File: config.mk
export PLATFORM = asap7
export DESIGN_NAME = seg_scan_decoder
export DESIGN_NICKNAME = d
export VERILOG_FILES = /design/src/rtl/seg_scan_decoder.sv
export SDC_FILE = /design/constraint.sdc
export NUM_CORES = 1
export LEC_CHECK = 0
export BUFFER_PORTS_ARGS = -buffer_cell BUFx2_ASAP7_75t_R
export CAP_MARGIN = 5
export CORE_UTILIZATION = 30
export CORNER = BC
export CTS_CLUSTER_DIAMETER = 40
export DETAILED_ROUTE_END_ITERATION = 10
export SKIP_CTS_REPAIR_TIMING = 1
export SYNTH_ARGS = -nofsm -noshare
export SYNTH_HDL_FRONTEND = slang
export SYNTH_SLANG_ARGS = --single-unit
File: constraint.sdc
# times in ps, capacitances in fF
create_clock -name clk -period 310 [get_ports clk]
set_input_delay 31 -clock clk [delete_from_list [all_inputs] [get_ports clk]]
set_output_delay 31 -clock clk [all_outputs]
set_load 1 [all_outputs]
File: src/rtl/seg_scan_decoder.sv
// Readback monitor for a multiplexed active-low 4-digit 7-segment bus.
// Samples each settled digit, decodes it to BCD and assembles MM:SS frames.
module seg_scan_decoder #(
    parameter int unsigned SETTLE_CYCLES = 8,
    parameter int unsigned FRAME_TIMEOUT = 65535
) (
    input  logic       clk,
    input  logic       rst,
    input  logic [6:0] seg_i,
    input  logic [3:0] an_i,
    output logic [3:0] min_tens,
    output logic [3:0] min_ones,
    output logic [3:0] sec_tens,
    output logic [3:0] sec_ones,
    output logic [5:0] minutes,
    output logic [5:0] seconds,
    output logic       frame_valid,
    output logic       blank_o,
    output logic       err_o,
    output logic       stale_o
);

    localparam logic [1:0] StWait   = 2'd0;
    localparam logic [1:0] StSettle = 2'd1;
    localparam logic [1:0] StHold   = 2'd2;

    localparam logic [3:0] CodeBlank   = 4'hA;
    localparam logic [3:0] CodeInvalid = 4'hF;

    localparam logic [7:0]  SettleLast  = 8'(SETTLE_CYCLES - 1);
    localparam logic [19:0] TimeoutLast = 20'(FRAME_TIMEOUT - 1);

    logic [6:0] seg_m, seg_s, seg_p;
    logic [3:0] an_m, an_s, an_p;

    logic [1:0]  state_q, state_d;
    logic [7:0]  cnt_q, cnt_d;
    logic [19:0] tcnt_q, tcnt_d;
    logic [3:0]  mask_q, mask_d;
    logic [3:0][3:0] slot_q;

    logic       an_valid;
    logic [1:0] an_pos;
    logic       changed;
    logic       fire;
    logic       timeout;
    logic       eval;
    logic       frame_good;
    logic       frame_blank;
    logic [3:0] seg_code;

    function automatic logic [3:0] seg_decode(input logic [6:0] s);
        logic [3:0] code;
        case (s)
            7'b1000000: code = 4'd0;
            7'b1111001: code = 4'd1;
            7'b0100100: code = 4'd2;
            7'b0110000: code = 4'd3;
            7'b0011001: code = 4'd4;
            7'b0010010: code = 4'd5;
            7'b0000010: code = 4'd6;
            7'b1111000: code = 4'd7;
            7'b0000000: code = 4'd8;
            7'b0010000: code = 4'd9;
            7'b1111111: code = CodeBlank;
            default:    code = CodeInvalid;
        endcase
        return code;
    endfunction

    assign seg_code = seg_decode(seg_s);
    assign changed  = (seg_s != seg_p) || (an_s != an_p);

    // Exactly one low anode bit selects a position; anything else is no-select.
    always_comb begin
        an_valid = 1'b1;
        an_pos   = 2'd0;
        case (an_s)
            4'b1110: an_pos = 2'd0;
            4'b1101: an_pos = 2'd1;
            4'b1011: an_pos = 2'd2;
            4'b0111: an_pos = 2'd3;
            default: an_valid = 1'b0;
        endcase
    end

    always_comb begin
        state_d = state_q;
        cnt_d   = cnt_q;
        fire    = 1'b0;
        case (state_q)
            StWait: begin
                if (an_valid) begin
                    state_d = StSettle;
                    cnt_d   = 8'd0;
                end
            end
            StSettle: begin
                if (!an_valid) begin
                    state_d = StWait;
                    cnt_d   = 8'd0;
                end else if (changed) begin
                    cnt_d = 8'd0;
                end else begin
                    cnt_d = cnt_q + 8'd1;
                end
            end
            StHold: begin
                if (changed) begin
                    state_d = an_valid ? StSettle : StWait;
                    cnt_d   = 8'd0;
                end
            end
            default: begin
                state_d = StWait;
                cnt_d   = 8'd0;
            end
        endcase
        // The strobe fires on the edge where the counter lands on its last value.
        if (state_d == StSettle && cnt_d == SettleLast) begin
            fire    = 1'b1;
            state_d = StHold;
            cnt_d   = 8'd0;
        end
    end

    assign timeout = !fire && (tcnt_q == TimeoutLast);
    assign eval    = (mask_q == 4'hF);

    always_comb begin
        tcnt_d = tcnt_q + 20'd1;
        if (fire || timeout) begin
            tcnt_d = 20'd0;
        end
        mask_d = mask_q;
        if (eval || timeout) begin
            mask_d = 4'h0;
        end
        if (fire) begin
            mask_d[an_pos] = 1'b1;
        end
    end

    always_comb begin
        frame_good  = (slot_q[0] <= 4'd5) && (slot_q[1] <= 4'd9) &&
                      (slot_q[2] <= 4'd5) && (slot_q[3] <= 4'd9);
        frame_blank = (slot_q[0] == CodeBlank) && (slot_q[1] == CodeBlank) &&
                      (slot_q[2] == CodeBlank) && (slot_q[3] == CodeBlank);
    end

    always_ff @(posedge clk or negedge rst) begin
        if (!rst) begin
            seg_m       <= 7'h7F;
            seg_s       <= 7'h7F;
            seg_p       <= 7'h7F;
            an_m        <= 4'hF;
            an_s        <= 4'hF;
            an_p        <= 4'hF;
            state_q     <= StWait;
            cnt_q       <= 8'd0;
            tcnt_q      <= 20'd0;
            mask_q      <= 4'h0;
            slot_q      <= '0;
            min_tens    <= 4'd0;
            min_ones    <= 4'd0;
            sec_tens    <= 4'd0;
            sec_ones    <= 4'd0;
            minutes     <= 6'd0;
            seconds     <= 6'd0;
            frame_valid <= 1'b0;
            blank_o     <= 1'b0;
            err_o       <= 1'b0;
            stale_o     <= 1'b1;
        end else begin
            seg_m   <= seg_i;
            seg_s   <= seg_m;
            seg_p   <= seg_s;
            an_m    <= an_i;
            an_s    <= an_m;
            an_p    <= an_s;
            state_q <= state_d;
            cnt_q   <= cnt_d;
            tcnt_q  <= tcnt_d;
            mask_q  <= mask_d;
            if (fire) begin
                slot_q[an_pos] <= seg_code;
            end

            frame_valid <= 1'b0;
            err_o       <= 1'b0;
            if (timeout) begin
                stale_o <= 1'b1;
            end
            if (eval) begin
                if (frame_good) begin
                    min_tens    <= slot_q[0];
                    min_ones    <= slot_q[1];
                    sec_tens    <= slot_q[2];
                    sec_ones    <= slot_q[3];
                    minutes     <= 6'(slot_q[0]) * 6'd10 + 6'(slot_q[1]);
                    seconds     <= 6'(slot_q[2]) * 6'd10 + 6'(slot_q[3]);
                    frame_valid <= 1'b1;
                    blank_o     <= 1'b0;
                    stale_o     <= 1'b0;
                end else if (frame_blank) begin
                    blank_o <= 1'b1;
                end else begin
                    err_o <= 1'b1;
                end
            end
        end
    end

endmodule

File: asap7_excerpts/config.mk
# From asap7/config.mk (excerpt)
# The design's config.mk overrides what is set with ?=.
export DONT_USE_CELLS          = *x1p*_ASAP7* *xp*_ASAP7*
export DONT_USE_CELLS          += SDF* ICG*
export MIN_ROUTING_LAYER       ?= M2
export MIN_CLK_ROUTING_LAYER   ?= M4
export MAX_ROUTING_LAYER       ?= M7
File: asap7_excerpts/tech.lef
# From asap7/lef/asap7_tech_1x_201209.lef (excerpt)
LAYER M1
  TYPE ROUTING ;
  DIRECTION VERTICAL ;
  PITCH 0.036 ;
  WIDTH 0.018 ;
END M1
LAYER M2
  TYPE ROUTING ;
  DIRECTION HORIZONTAL ;
  WIDTH 0.018 ;
  PITCH 0.045 0.036 ;
END M2
LAYER M3
  TYPE ROUTING ;
  DIRECTION VERTICAL ;
  PITCH 0.036 ;
  WIDTH 0.018 ;
END M3
LAYER M4
  TYPE ROUTING ;
  DIRECTION HORIZONTAL ;
  PITCH 0.048 ;
  WIDTH 0.024 ;
END M4
LAYER M5
  TYPE ROUTING ;
  DIRECTION VERTICAL ;
  PITCH 0.048 ;
  WIDTH 0.024 ;
END M5
LAYER M6
  TYPE ROUTING ;
  DIRECTION HORIZONTAL ;
  PITCH 0.064 ;
  WIDTH 0.032 ;
END M6
LAYER M7
  TYPE ROUTING ;
  DIRECTION VERTICAL ;
  PITCH 0.064 ;
  WIDTH 0.032 ;
  TYPE ROUTING ;
  DIRECTION VERTICAL ;
END M7
# From asap7/lef/asap7sc7p5t_28_R_1x_220121a.lef (excerpt)
SITE asap7sc7p5t
  CLASS CORE ;
  SIZE 0.054 BY 0.270 ;
END asap7sc7p5t
File: asap7_excerpts/setRC.tcl
# From asap7/setRC.tcl (excerpt)
# Resistance in kohm and capacitance in fF, per um of wire. Final timing uses extracted values instead.
set_layer_rc -layer M2 -resistance 4.62311E-02 -capacitance 1.84542E-01
set_layer_rc -layer M3 -resistance 3.63251E-02 -capacitance 1.53955E-01
set_layer_rc -layer M4 -resistance 2.03083E-02 -capacitance 1.89434E-01
set_layer_rc -layer M5 -resistance 1.93005E-02 -capacitance 1.71593E-01
set_layer_rc -layer M6 -resistance 1.18619E-02 -capacitance 1.76146E-01
set_layer_rc -layer M7 -resistance 1.25311E-02 -capacitance 1.47030E-01
set_wire_rc -signal -resistance 3.23151E-02 -capacitance 1.73323E-01
set_wire_rc -clock -resistance 5.13971E-02 -capacitance 1.44549E-01
File: asap7_excerpts/cells.lib
/* An excerpt, not the whole library; the values are those that the flow read. It holds, for a
   selection of cell families, the type with the most instances after synthesis of run 1. Some cells
   of the worst setup path after synthesis of run 1 are included. Some of that path's arcs have
   their delay table, in full. Of an arc's conditions, only those that set its delay on the path are
   kept. All files have the units and conditions of the first. Everything else is left out. */
/* asap7/lib/NLDM/asap7sc7p5t_AO_RVT_FF_nldm_211120.lib.gz */
library (asap7sc7p5t_AO_RVT_FF_nldm_211120) {
  delay_model : table_lookup;
  capacitive_load_unit (1,ff);
  leakage_power_unit : "1pW";
  time_unit : "1ps";
  voltage_unit : "1V";
  input_threshold_pct_fall : 50;
  input_threshold_pct_rise : 50;
  nom_temperature : 0;
  nom_voltage : 0.77;
  output_threshold_pct_fall : 50;
  output_threshold_pct_rise : 50;
  slew_lower_threshold_pct_fall : 10;
  slew_lower_threshold_pct_rise : 10;
  slew_upper_threshold_pct_fall : 90;
  slew_upper_threshold_pct_rise : 90;
  operating_conditions (PVT_0P77V_0C) {
    process : 1;
    temperature : 0;
    voltage : 0.77;
  }
  cell (AO21x1_ASAP7_75t_R) {
    area : 0.08748;
    leakage_power () {
      value : 82.0151;
    }
    pin (Y) {
      direction : output;
      function : "(A1 * A2) + (B)";
    }
    pin (A1) {
      direction : input;
      capacitance : 0.620008;
    }
    pin (A2) {
      direction : input;
      capacitance : 0.634173;
    }
    pin (B) {
      direction : input;
      capacitance : 0.634463;
    }
  }
}
/* asap7/lib/NLDM/asap7sc7p5t_INVBUF_RVT_FF_nldm_220122.lib.gz */
library (asap7sc7p5t_INVBUF_RVT_FF_nldm_211120) {
  cell (INVx1_ASAP7_75t_R) {
    area : 0.04374;
    leakage_power () {
      value : 32.6162;
    }
    pin (Y) {
      direction : output;
      function : "!A";
    }
    pin (A) {
      direction : input;
      capacitance : 0.683716;
    }
  }
}
/* asap7/lib/NLDM/asap7sc7p5t_OA_RVT_FF_nldm_211120.lib.gz */
library (asap7sc7p5t_OA_RVT_FF_nldm_211120) {
  lu_table_template (delay_template_7x7_x1) {
    variable_1 : input_net_transition;
    variable_2 : total_output_net_capacitance;
  }
  cell (OA21x2_ASAP7_75t_R) {
    area : 0.10206;
    leakage_power () {
      value : 118.393;
    }
    pin (Y) {
      direction : output;
      function : "(A1 * B) + (A2 * B)";
      timing () {
        related_pin : "B";
        timing_sense : positive_unate;
        timing_type : combinational;
        when : "(A1 * !A2)";
        cell_rise (delay_template_7x7_x1) {
          index_1 ("5, 10, 20, 40, 80, 160, 320");
          index_2 ("1.44, 2.88, 5.76, 11.52, 23.04, 46.08, 92.16");
          values ( \
            "16.2206, 18.7715, 23.1502, 31.1067, 46.4611, 76.8978, 137.659", \
            "17.1387, 19.688, 24.067, 32.0298, 47.3849, 77.8255, 138.587", \
            "18.9316, 21.4773, 25.8598, 33.8223, 49.1643, 79.6105, 140.368", \
            "21.713, 24.3251, 28.7729, 36.8195, 52.1936, 82.6403, 143.418", \
            "25.7161, 28.3808, 32.8934, 40.9589, 56.4464, 86.9932, 147.727", \
            "31.0501, 33.8855, 38.5195, 46.6284, 62.1785, 92.6434, 153.608", \
            "37.5161, 40.666, 45.6937, 54.1401, 69.7116, 100.244, 161.192" \
          );
        }
      }
    }
    pin (A1) {
      direction : input;
      capacitance : 0.618357;
    }
    pin (A2) {
      direction : input;
      capacitance : 0.64849;
    }
    pin (B) {
      direction : input;
      capacitance : 0.636321;
    }
  }
}
/* asap7/lib/NLDM/asap7sc7p5t_SIMPLE_RVT_FF_nldm_211120.lib.gz */
library (asap7sc7p5t_SIMPLE_RVT_FF_nldm_250407) {
  lu_table_template (delay_template_7x7) {
    variable_1 : input_net_transition;
    variable_2 : total_output_net_capacitance;
  }
  cell (NAND2x1_ASAP7_75t_R) {
    area : 0.08748;
    cell_leakage_power : 73.0228;
    leakage_power () {
      value : 73.0228;
    }
    pin (Y) {
      direction : output;
      function : "(!A) + (!B)";
    }
    pin (A) {
      direction : input;
      capacitance : 1.07898;
    }
    pin (B) {
      direction : input;
      capacitance : 1.08055;
    }
  }
  cell (NAND2x2_ASAP7_75t_R) {
    area : 0.1458;
    pin (Y) {
      direction : output;
      function : "(!A) + (!B)";
      timing () {
        related_pin : "A";
        timing_sense : negative_unate;
        timing_type : combinational;
        cell_rise (delay_template_7x7) {
          index_1 ("5, 10, 20, 40, 80, 160, 320");
          index_2 ("1.44, 2.88, 5.76, 11.52, 23.04, 46.08, 92.16");
          values ( \
            "7.70223, 9.71987, 13.6363, 21.3366, 36.6264, 67.135, 128.084", \
            "9.34862, 11.3785, 15.3199, 23.0438, 38.3531, 68.8662, 129.848", \
            "12.2252, 14.6549, 18.7669, 26.515, 41.8539, 72.3806, 133.367", \
            "16.3774, 19.5022, 24.8643, 33.517, 48.88, 79.4439, 140.475", \
            "22.4811, 26.5498, 33.5988, 44.9362, 62.9085, 93.5507, 154.657", \
            "31.7285, 37.1278, 46.3945, 61.2255, 84.9883, 121.485, 183.076", \
            "46.8582, 53.7978, 65.5195, 85.1937, 116.415, 164.683, 238.864" \
          );
        }
      }
    }
    pin (A) {
      direction : input;
      capacitance : 2.09909;
    }
    pin (B) {
      direction : input;
      capacitance : 2.22176;
    }
  }
}
/* asap7/lib/NLDM/asap7sc7p5t_SEQ_RVT_FF_nldm_220123.lib */
library (asap7sc7p5t_SEQ_RVT_FF_nldm_220123) {
  cell (DFFASRHQNx1_ASAP7_75t_R) {
    area : 0.37908;
    leakage_power () {
      value : 190.671;
    }
    pin (QN) {
      direction : output;
      function : "IQN";
    }
    pin (CLK) {
      direction : input;
      capacitance : 0.503152;
    }
    pin (D) {
      direction : input;
      capacitance : 0.623429;
    }
    pin (RESETN) {
      direction : input;
      capacitance : 0.802909;
    }
    pin (SETN) {
      direction : input;
      capacitance : 1.16446;
    }
    ff (IQN,IQNN) {
      clear : "!SETN";
      clocked_on : "CLK";
      next_state : "!D";
      preset : "!RESETN";
    }
  }
}
Cells and area after synthesis of run 1, for the excerpt's cell types
{"cell": "DFFASRHQNx1", "n": 113, "total_area_um2": 42.836}
{"cell": "INVx1", "n": 85, "total_area_um2": 3.718}
{"cell": "OA21x2", "n": 47, "total_area_um2": 4.797}
{"cell": "NAND2x1", "n": 32, "total_area_um2": 2.799}
{"cell": "AO21x1", "n": 29, "total_area_um2": 2.537}
{"cell": "NAND2x2", "n": 1, "total_area_um2": 0.146}
{"cell": "other types (38)", "n": 231, "total_area_um2": 26.025}
{"cell": "total", "n": 538, "total_area_um2": 82.858}

Slew, load and delay along the worst setup path after synthesis of run 1
OpenSTA, ideal clock, no wires.
{"block": "synth_path_start", "path_type": "reg-to-reg", "launch_clk_at_ps": 0.0}
{"cell": "DFFASRHQNx1", "pins": "CLK->QN", "edge_in_out": "rise->rise", "in_slew_ps": 0.0, "output_load_fF": 5.09, "cell_delay_ps": 52.2, "t_out_ps": 52.2}
{"cell": "XNOR2x2", "pins": "B->Y", "edge_in_out": "rise->rise", "in_slew_ps": 40.0, "output_load_fF": 0.61, "cell_delay_ps": 26.7, "t_out_ps": 78.9}
{"cell": "AND4x2", "pins": "C->Y", "edge_in_out": "rise->rise", "in_slew_ps": 7.3, "output_load_fF": 4.47, "cell_delay_ps": 32.6, "t_out_ps": 111.4}
{"cell": "NAND3x2", "pins": "B->Y", "edge_in_out": "rise->fall", "in_slew_ps": 21.3, "output_load_fF": 3.92, "cell_delay_ps": 12.1, "t_out_ps": 123.5}
{"cell": "OR3x1", "pins": "B->Y", "edge_in_out": "fall->fall", "in_slew_ps": 18.9, "output_load_fF": 1.71, "cell_delay_ps": 25.6, "t_out_ps": 149.1}
{"cell": "OR4x1", "pins": "D->Y", "edge_in_out": "fall->fall", "in_slew_ps": 13.5, "output_load_fF": 2.70, "cell_delay_ps": 33.8, "t_out_ps": 182.9}
{"cell": "OR5x1", "pins": "D->Y", "edge_in_out": "fall->fall", "in_slew_ps": 20.2, "output_load_fF": 1.33, "cell_delay_ps": 36.3, "t_out_ps": 219.2}
{"cell": "BUFx6f", "pins": "A->Y", "edge_in_out": "fall->fall", "in_slew_ps": 14.8, "output_load_fF": 9.01, "cell_delay_ps": 18.0, "t_out_ps": 237.2}
{"cell": "BUFx12f", "pins": "A->Y", "edge_in_out": "fall->fall", "in_slew_ps": 11.2, "output_load_fF": 8.76, "cell_delay_ps": 15.1, "t_out_ps": 252.4}
{"cell": "NAND2x2", "pins": "A->Y", "edge_in_out": "fall->rise", "in_slew_ps": 8.0, "output_load_fF": 3.56, "cell_delay_ps": 11.7, "t_out_ps": 264.0}
{"cell": "OA21x2", "pins": "B->Y", "edge_in_out": "rise->rise", "in_slew_ps": 16.0, "output_load_fF": 0.62, "cell_delay_ps": 16.8, "t_out_ps": 280.8}
{"block": "synth_path_end", "arrival_time_ps": 280.8, "required_time_ps": 295.3, "setup_slack_ps": 14.6}

==> results of run 1 <==
[sequential cells by signal, summed over array words and instances, names as in the netlist, 5 cells and up]
name,cells
cnt_q,8
seg_s,7
seg_p,7
tcnt_q,20
slot_q,16
seg_m,7
minutes,5
seconds,5
[per-stage QoR]
step | cell area (um^2) | std cells | hold WS, ps | utilization [%]
2_1_floorplan | 87.8 | 650 | 5.21 | -
3_3_place_gp | 94.5 | 816 | 30.9 | 34.6
3_5_place_dp | 94.5 | 816 | 31.2 | 34.6
4_1_cts | 99.7 | 848 | -36.3 | 36.5
5_1_grt | 103 | 895 | 0.118 | 37.8
6_report | 103 | 895 | 3.16 | 37.8
[logic make-up after synthesis]
| family | Yosys count | share of synthesized area [%] |
|---|---|---|
| XOR/XNOR | 29 | 5.68 |
| AO/OA/AOI/OAI | 110 | 14.1 |
| other | 1 | 0.0528 |
| buffers and inverters | 111 | 7.48 |
| AND/OR/NAND/NOR | 168 | 19.7 |
| adder cells (fa/ha/maj) | 6 | 1.30 |
| flip-flops | 113 | 51.7 |
[cell usage in the layout, fill, tap and decap left out, drive strengths merged, types with 16 or more instances in the layout]
| cell | count |
|---|---|
| OR3 | 22 |
| BUF | 134 |
| OR2 | 17 |
| XNOR2 | 18 |
| INV | 98 |
| OA21 | 47 |
| OR4 | 16 |
| AND3 | 32 |
| TIEHI | 113 |
| AO21 | 29 |
| NAND2 | 33 |
| DFFASRHQN | 113 |
[power groups by stage]
stage | combinational, mW | sequential (mW) | clock (mW)
global route | 0.0881 | 0.357 | 0.674
detailed placement | 0.0687 | 0.365 | 0
floorplan | 0.0467 | 0.365 | 0
CTS | 0.0689 | 0.358 | 0.657
finish | 0.0828 | 0.357 | 0.648
global placement | 0.0684 | 0.365 | 0
[per-layer routing]
metal	GRT usage, %	part of all wire, %	vias to the layer above
M7	0	0	-
M4	1.80	7.8	25
M3	10.3	50	210
M2	12.4	41	3065
M1	-	-	2104
M6	0	0	0
M5	1.58	1.7	0
[final timing paths]
path                                    start                endpoint  slack [ps]  depth (start not counted)
max                         an_s[3]$_DFF_PN1_   slot_q[3]$_DFFE_PN0P_           8                          9
min                                  seg_i[6]      seg_m[6]$_DFF_PN1_           3                          4
max reg2reg                 an_s[3]$_DFF_PN1_   slot_q[3]$_DFFE_PN0P_           8                          9
min reg2reg                seg_m[6]$_DFF_PN1_      seg_s[6]$_DFF_PN1_          29                          1
max in group asynchronous                 rst      seg_m[3]$_DFF_PN1_         222                          4
min in group asynchronous                 rst  minutes[3]$_DFFE_PN0P_           4                          3
[cell type report]
class,count,share of cell area (%)
clock buffer,19,3.71
clock inverter,13,1.37
inverter,86,3.66
multi-input combinational,314,32.8
sequential,113,41.5
tap,122,3.45
tie,113,4.79
timing repair buffer,115,8.73
[tightest hold or removal path, stage by stage]
cell and delay (ps):
BUFx2 10, BUFx2 12, BUFx2 12, BUFx2 12
==> flow_summary.yaml, run 1 <==
synth:
  ys_seq_elements: 113
  synth_area_per_cell_um2: 0.154
  synthTopCellsByCount: "DFFASRHQNx1, INVx1, OA21x2"
  ys_seq_area_share_pct: 51.7
  yosysTopAreaCell: "DFFASRHQNx1"
  async_reset_ff_share_pct: 100
  postSynthCellCount: 538
  syn-cell-area_um2: 82.9
  post-synth-top-area-fraction_pct: 51.7
  ys_types: 44
  synth_ff_type: "DFFASRHQNx1"
  yosys_warnings: 1
  post-synth-top-count-cell: "DFFASRHQNx1"
  synth_area_leaders: "DFFASRHQNx1, OA21x2, INVx1"
setup_path:
  worstSetupStartpointType: "flop"
  crit_family: "simple AND/OR/NAND/NOR gates"
  crit_buf_inv: 1
  crit_fanout: 6
  worstSetupEndpointType: "flop"
  cp_data_arrival_time_ps: 347
  slowest_delay_ps: 57
  path_cells: "XOR2x2, OA211x2, OAI21x1, OR3x1, OR4x1, BUFx3, OR5x1, NAND2x1, OA21x2"
  cp_data_required_time_ps: 355
  path_class: "reg -> reg"
  slowest_stage: "DFFASRHQNx1"
pwr:
  comb_power_share_pct: 7.6
  intPower_uw: 760
  p_seq_share_pct: 32.8
  switchingPower_uw: 328
  p_clk_share_pct: 59.6
  p_sw_share_pct: 30.2
  vdd_ir_drop_max_mv: 4.09
  p_per_area_mw_per_mm2: 10500
  power_mw: 1.09
  p_leak_nw: 54.4
global_routing:
  grt_pass1_vias: 4839
  grt_max_degree: 43
  grt_remaining_overflow: 0
  grt_pass1_wl_um: 2370
  grt.total_usage_pct: 5.30
timing:
  setup_violations: 0
  worstMarginPinSlew_ps: 121
  skew_ps: 6.91
  slew_headroom_pct: 62.2
  tns_ps: 0
  fmax_mhz: 3320
  fin_crit_sh_pct: 97.3
  worst_slack_ps: 8.47
  hold_viol: 0
  slew_violations: 0
  min_period_ps: 302
  rsz0062_at_grt: "no"
drt:
  drt-pass1-iter-count: 4
  wl_m3_um: 741
  m2Wirelength_um: 604
  via_per_inst: 6.04
  via_count: 5404
  wl_m4_um: 116
  ant_nets: 0
  drt-total-wl_um: 1490
  wl_per_cell_um: 1.66
  drt_iter0_drc: 100
  post-route-drc-count: 0
cells_and_area:
  nets: 777
  num_antenna_cells: 0
  fillers: 1290
  multi_input_area_um2: 33.9
  seq_area_um2: 42.8
  drive_gt1_share_pct: 36.0
  syn_to_final_growth_pct: 24.6
place:
  port_buffers: 44
  place_worst_setup_slack_ps: 7.77
  dp_hpwl_um: 1050
  gp_congestion: 0.540
clocking:
  root_buffer: "BUFx4"
  cts_max_level: 4
  clkSlewWorstSetupHoldPaths_ps: 13
  clk_latency_ps: 64
  cts_buffers: 17
  cts.sinks: 113
  cts_tree: "built"
  max-clock-path-buffers: 2
floorplanning:
  core_um2: 273
  initial_utilization_pct: 30.3
  dieArea_um2: 347
  die_width_um: 18.6
  die_h_um: 18.6
  ios: 45
  num_rows: 61
outcome:
  outcome: "complete, no violations"
flow_run:
  max_cap_viol_count: 0
hold_path:
  min_path_type: "in -> reg"
Note: power is estimated with default switching activity, not from simulation.
==> inputs of run 2 (changes only) <==
CTS_CLUSTER_SIZE = 20   (was default)
MAX_ROUTING_LAYER = M5   (was default)
==> flow_summary.yaml, run 2 (synthesis gave the netlist of run 1 again) <==
drt:
  m2Wirelength_um: 613
  drt_iter0_drc: 140
  wl_per_cell_um: 1.63
  ant_nets: 0
  drt-pass1-iter-count: 3
  drt-total-wl_um: 1440
  wl_m3_um: 711
  via_count: 5335
  via_per_inst: 6.01
  post-route-drc-count: 0
  wl_m4_um: 94
setup_path:
  crit_fanout: 20
  regToRegStartpoint: "an_s[3]$_DFF_PN1_"
  worstSetupEndpointType: "flop"
  path_cells: "XOR2x2, OA211x2, OAI21x1, OR3x1, OR4x1, OR5x1, BUFx6f, NOR2x1, OA21x2"
  slowest_stage: "DFFASRHQNx1"
  path_class: "reg -> reg"
  cp_data_arrival_time_ps: 345
  slowest_delay_ps: 57
  worstSetupStartpoint: "an_s[3]$_DFF_PN1_"
  worstSetupStartpointType: "flop"
  cp_data_required_time_ps: 355
timing:
  fmax_mhz: 3340
  worstMarginPinSlew_ps: 174
  fin_hold_ws_ps: 2.70
  slew_headroom_pct: 45.8
  setup_violations: 0
  tns_ps: 0
  slew_violations: 0
  skew_ps: 3.89
  hold_viol: 0
  rsz0062_at_grt: "no"
  min_period_ps: 299
  fin_crit_sh_pct: 96.6
pwr:
  vdd_ir_drop_max_mv: 4.62
  p_per_area_mw_per_mm2: 10700
  comb_power_share_pct: 7.3
  intPower_uw: 790
  p_sw_share_pct: 28.0
  p_leak_nw: 54.1
  power_mw: 1.10
  p_clk_share_pct: 60.2
  p_seq_share_pct: 32.6
  switchingPower_uw: 307
floorplanning:
  ios: 45
  core_um2: 273
  die_h_um: 18.6
  die_width_um: 18.6
  num_rows: 61
  dieArea_um2: 347
  initial_utilization_pct: 30.3
cells_and_area:
  drive_gt1_share_pct: 35.4
  nets: 770
  layout_common_cells: "DFFASRHQNx1, TIEHIx1, INVx1, BUFx2, OA21x2"
  largest_reg_flops: 20
  fin_util_pct: 37.6
  fillers: 1348
  syn_to_final_growth_pct: 24.0
  num_antenna_cells: 0
  largestRegisters: "tcnt_q: 20 flops, slot_q: 16 flops, cnt_q: 8 flops"
  largest-register: "tcnt_q"
place:
  gp_congestion: 0.591
  port_buffers: 44
  dp_hpwl_um: 1040
global_routing:
  grt.total_usage_pct: 6.85
  grt_pass1_vias: 4758
  grt_pass1_wl_um: 2340
  grt_max_degree: 54
  grt_remaining_overflow: 0
clocking:
  cts.sinks: 113
  clkSlewWorstSetupHoldPaths_ps: 11
  cts_buffers: 17
  clk_latency_ps: 61
  root_buffer: "BUFx4"
  cts_max_level: 4
  cts_tree: "built"
  max-clock-path-buffers: 2
outcome:
  outcome: "complete, no violations"
flow_run:
  max_cap_viol_count: 0
hold_path:
  min_path_type: "in -> async"
## run 2: changes by cell type in the layout (fill, tap and decap cells not counted), sizes merged
| cell | delta |
|---|---|
| INV | -3 |
| BUF | -4 |
## run 2: worst max-delay path, delay by kind of cell (launching register included)
kind / cells / cell delay, ps
AO/OA/AOI/OAI: 3 / 57
XOR/XNOR: 1 / 32
buffers and inverters: 1 / 20
flip-flops: 1 / 57
AND/OR/NAND/NOR: 4 / 111
## run 2: worst paths after layout
| path | end | slack [ps] | depth (start not counted) |
|---|---|---|---|
| worst max-delay path | slot_q[11]$_DFFE_PN0P_ | 11 | 9 |
| worst min-delay path | minutes[1]$_DFFE_PN0P_ | 3 | 2 |
| worst max register to register | slot_q[11]$_DFFE_PN0P_ | 11 | 9 |
| worst min register to register | seg_s[2]$_DFF_PN1_ | 29 | 1 |
| max in group asynchronous | tcnt_q[15]$_DFF_PN0_ | 222 | 3 |
| min in group clk | seg_m[0]$_DFF_PN1_ | 4 | 4 |
## run 2: stage by stage
step	cell area (um^2)	setup WS (ps)	std cells
finish	103	10.6	888
global route	103	1.50	888
CTS	100	9.55	851
detailed placement	94.6	13.4	819
global placement	94.6	15.0	819
floorplan	87.8	14.6	650
## run 2: final cells by class
cell class | count | area, um^2 | share of cell area [%]
multi-input combinational | 314 | 33.9 | 33.0
clock inverter | 10 | 1.08 | 1.05
inverter | 86 | 3.78 | 3.68
tap | 122 | 3.56 | 3.46
clock buffer | 22 | 4.32 | 4.20
timing repair buffer | 108 | 8.35 | 8.13
sequential | 113 | 42.8 | 41.7
tie | 113 | 4.94 | 4.81
## run 2: power groups by stage
stage	clock, mW	combinational [mW]	sequential, mW
6_report	0.660	0.0797	0.357
5_1_grt	0.687	0.0847	0.358
4_1_cts	0.669	0.0698	0.358
3_5_place_dp	0	0.0698	0.365
3_3_place_gp	0	0.0695	0.365
2_1_floorplan	0	0.0467	0.365
## run 2: routing by layer
layer | part of all wire [%] | global-route usage (%)
M2 | 42 | 12.7
M3 | 49 | 9.85
M4 | 6.5 | 1.95
M5 | 1.7 | 1.44
M6 | 0 | -
M7 | 0 | -
==> inputs of run 3 (changes only) <==
ABC_AREA = 1   (was default)
SETUP_SLACK_MARGIN = 40.0   (was default)
==> flow_summary.yaml, run 3 <==
timing:
  setup_violations: 0
  tns_ps: 0
  fin_hold_ws_ps: 0.669
  min_period_ps: 293
  hold_viol: 0
  fin_crit_sh_pct: 94.4
  slew_violations: 0
  skew_ps: 4.90
  fmax_mhz: 3420
  rsz0062_at_grt: "yes"
  worstMarginPinSlew_ps: 188
  slew_headroom_pct: 41.1
synth:
  ys_seq_area_share_pct: 46.4
  post-synth-top-area-fraction_pct: 46.4
  post-synth-top-count-cell: "INVx1"
  postSynthCellCount: 625
  synthTopCellsByCount: "INVx1, DFFASRHQNx1, NOR2x1"
  ys_types: 36
  synth_ff_type: "DFFASRHQNx1"
  synth_area_leaders: "DFFASRHQNx1, NOR2x1, XOR2x2"
  async_reset_ff_share_pct: 100
  yosysTopAreaCell: "DFFASRHQNx1"
  yosys_warnings: 1
  ys_seq_elements: 113
  synth_area_per_cell_um2: 0.148
  syn-cell-area_um2: 92.2
global_routing:
  grt_pass1_wl_um: 2420
  grt.total_usage_pct: 6.29
  grt_max_degree: 52
  grt_remaining_overflow: 0
  grt_pass1_vias: 5079
floorplanning:
  core_um2: 302
  die_width_um: 19.5
  num_rows: 64
  die_h_um: 19.5
  initial_utilization_pct: 30.5
  ios: 45
  dieArea_um2: 382
cells_and_area:
  num_antenna_cells: 0
  largest-register: "tcnt_q"
  fillers: 1464
  syn_to_final_growth_pct: 27.4
  layout_common_cells: "INVx1, DFFASRHQNx1, TIEHIx1, BUFx2, NOR2x1"
  fin_util_pct: 38.9
  nets: 896
  largest_reg_flops: 20
  layout_commonest_cell: "INVx1"
  drive_gt1_share_pct: 31.4
  largestRegisters: "tcnt_q: 20 flops, slot_q: 16 flops, cnt_q: 8 flops"
drt:
  wl_per_cell_um: 1.49
  drt_iter0_drc: 136
  via_per_inst: 5.57
  drt-total-wl_um: 1520
  drt-pass1-iter-count: 3
  via_count: 5681
  post-route-drc-count: 0
  ant_nets: 0
setup_path:
  worstSetupStartpointType: "flop"
  cp_data_arrival_time_ps: 338
  crit_fanout: 9
  path_class: "reg -> reg"
  cp_data_required_time_ps: 355
  worstSetupEndpointType: "flop"
  worstSetupStartpoint: "an_s[3]$_DFF_PN1_"
  regToRegStartpoint: "an_s[3]$_DFF_PN1_"
clocking:
  cts_buffers: 17
  root_buffer: "BUFx4"
  clkSlewWorstSetupHoldPaths_ps: 12
  clk_latency_ps: 62
  cts_tree: "built"
  cts_max_level: 4
  cts.sinks: 113
  max-clock-path-buffers: 2
flow_run:
  max_cap_viol_count: 0
outcome:
  outcome: "complete, no violations"
hold_path:
  min_path_type: "in -> async"
pwr:
  p_leak_nw: 62.7
  vdd_ir_drop_max_mv: 3.35
  power_mw: 1.09
  p_per_area_mw_per_mm2: 9240
place:
  dp_hpwl_um: 1100
  port_buffers: 44
  gp_congestion: 0.579
==> run 3: logic make-up after synthesis <==
logic type / synth area share [%]
and+or+nand+nor: 28.1
buffers and inverters: 7.90
DFF: 46.4
AOI/OAI and AO/OA: 9.55
xor gates and xnor gates: 7.13
adders and majority gates: 0.885
other: 0.0474
==> run 3: power breakdown <==
part	total, mW	internal [mW]	switching [mW]
Sequential	0.357	0.351	0.00630
Clock	0.624	0.351	0.273
Combinational	0.106	0.0424	0.0631
==> run 3: critical path, stage by stage, from the launching register on <==
cell         delay, ps
DFFASRHQNx1         47
BUFx3               19
NOR2x2              11
NAND3x2             24
NAND3x1             13
NOR2x1              17
AOI21x1             22
OAI21x1             28
BUFx3               19
NOR2x1               8
NAND2x1             14
OAI21x1             16
BUFx10              23
NOR2x1               9
==> run 3: final cells by class <==
cell class | instances | area, um^2 | share of cell area, %
sequential | 113 | 42.8 | 36.4
multi-input combinational | 374 | 43.7 | 37.1
tap | 128 | 3.73 | 3.18
clock inverter | 13 | 1.44 | 1.23
timing repair buffer | 138 | 11.7 | 9.94
inverter | 122 | 5.64 | 4.80
clock buffer | 19 | 3.62 | 3.08
tie | 113 | 4.94 | 4.20
==> run 3: metal layers <==
metal / routed length, um / vias up / global-route usage [%]
M7: 0 / - / -
M3: 769 / 147 / 9.32
M1: - / 2308 / -
M6: 0 / 0 / -
M4: 83 / 20 / 1.55
M5: 16 / 0 / 1.12
M2: 648 / 3206 / 11.6
==> run 3: path summary, 6_finish.rpt <==
check	endpoint	slack, ps	depth (start not counted)
hold reg to reg	seg_s[1]$_DFF_PN1_	28	1
min in group clk	an_m[2]$_DFF_PN1_	4	4
hold / removal	tcnt_q[5]$_DFF_PN0_	0.7	2
setup reg to reg	tcnt_q[19]$_DFF_PN0_	17	13
setup / recovery	tcnt_q[19]$_DFF_PN0_	17	13
max in group asynchronous	cnt_q[4]$_DFF_PN0_	211	3
==> run 3: metrics by stage <==
step	instances	setup WS, ps	cell area [um^2]
4_1_cts	943	-2.06	109
6_report	1020	17.4	118
2_1_floorplan	737	5.99	97.2
3_5_place_dp	911	2.12	104
3_3_place_gp	911	4.71	104
5_1_grt	1020	5.59	118
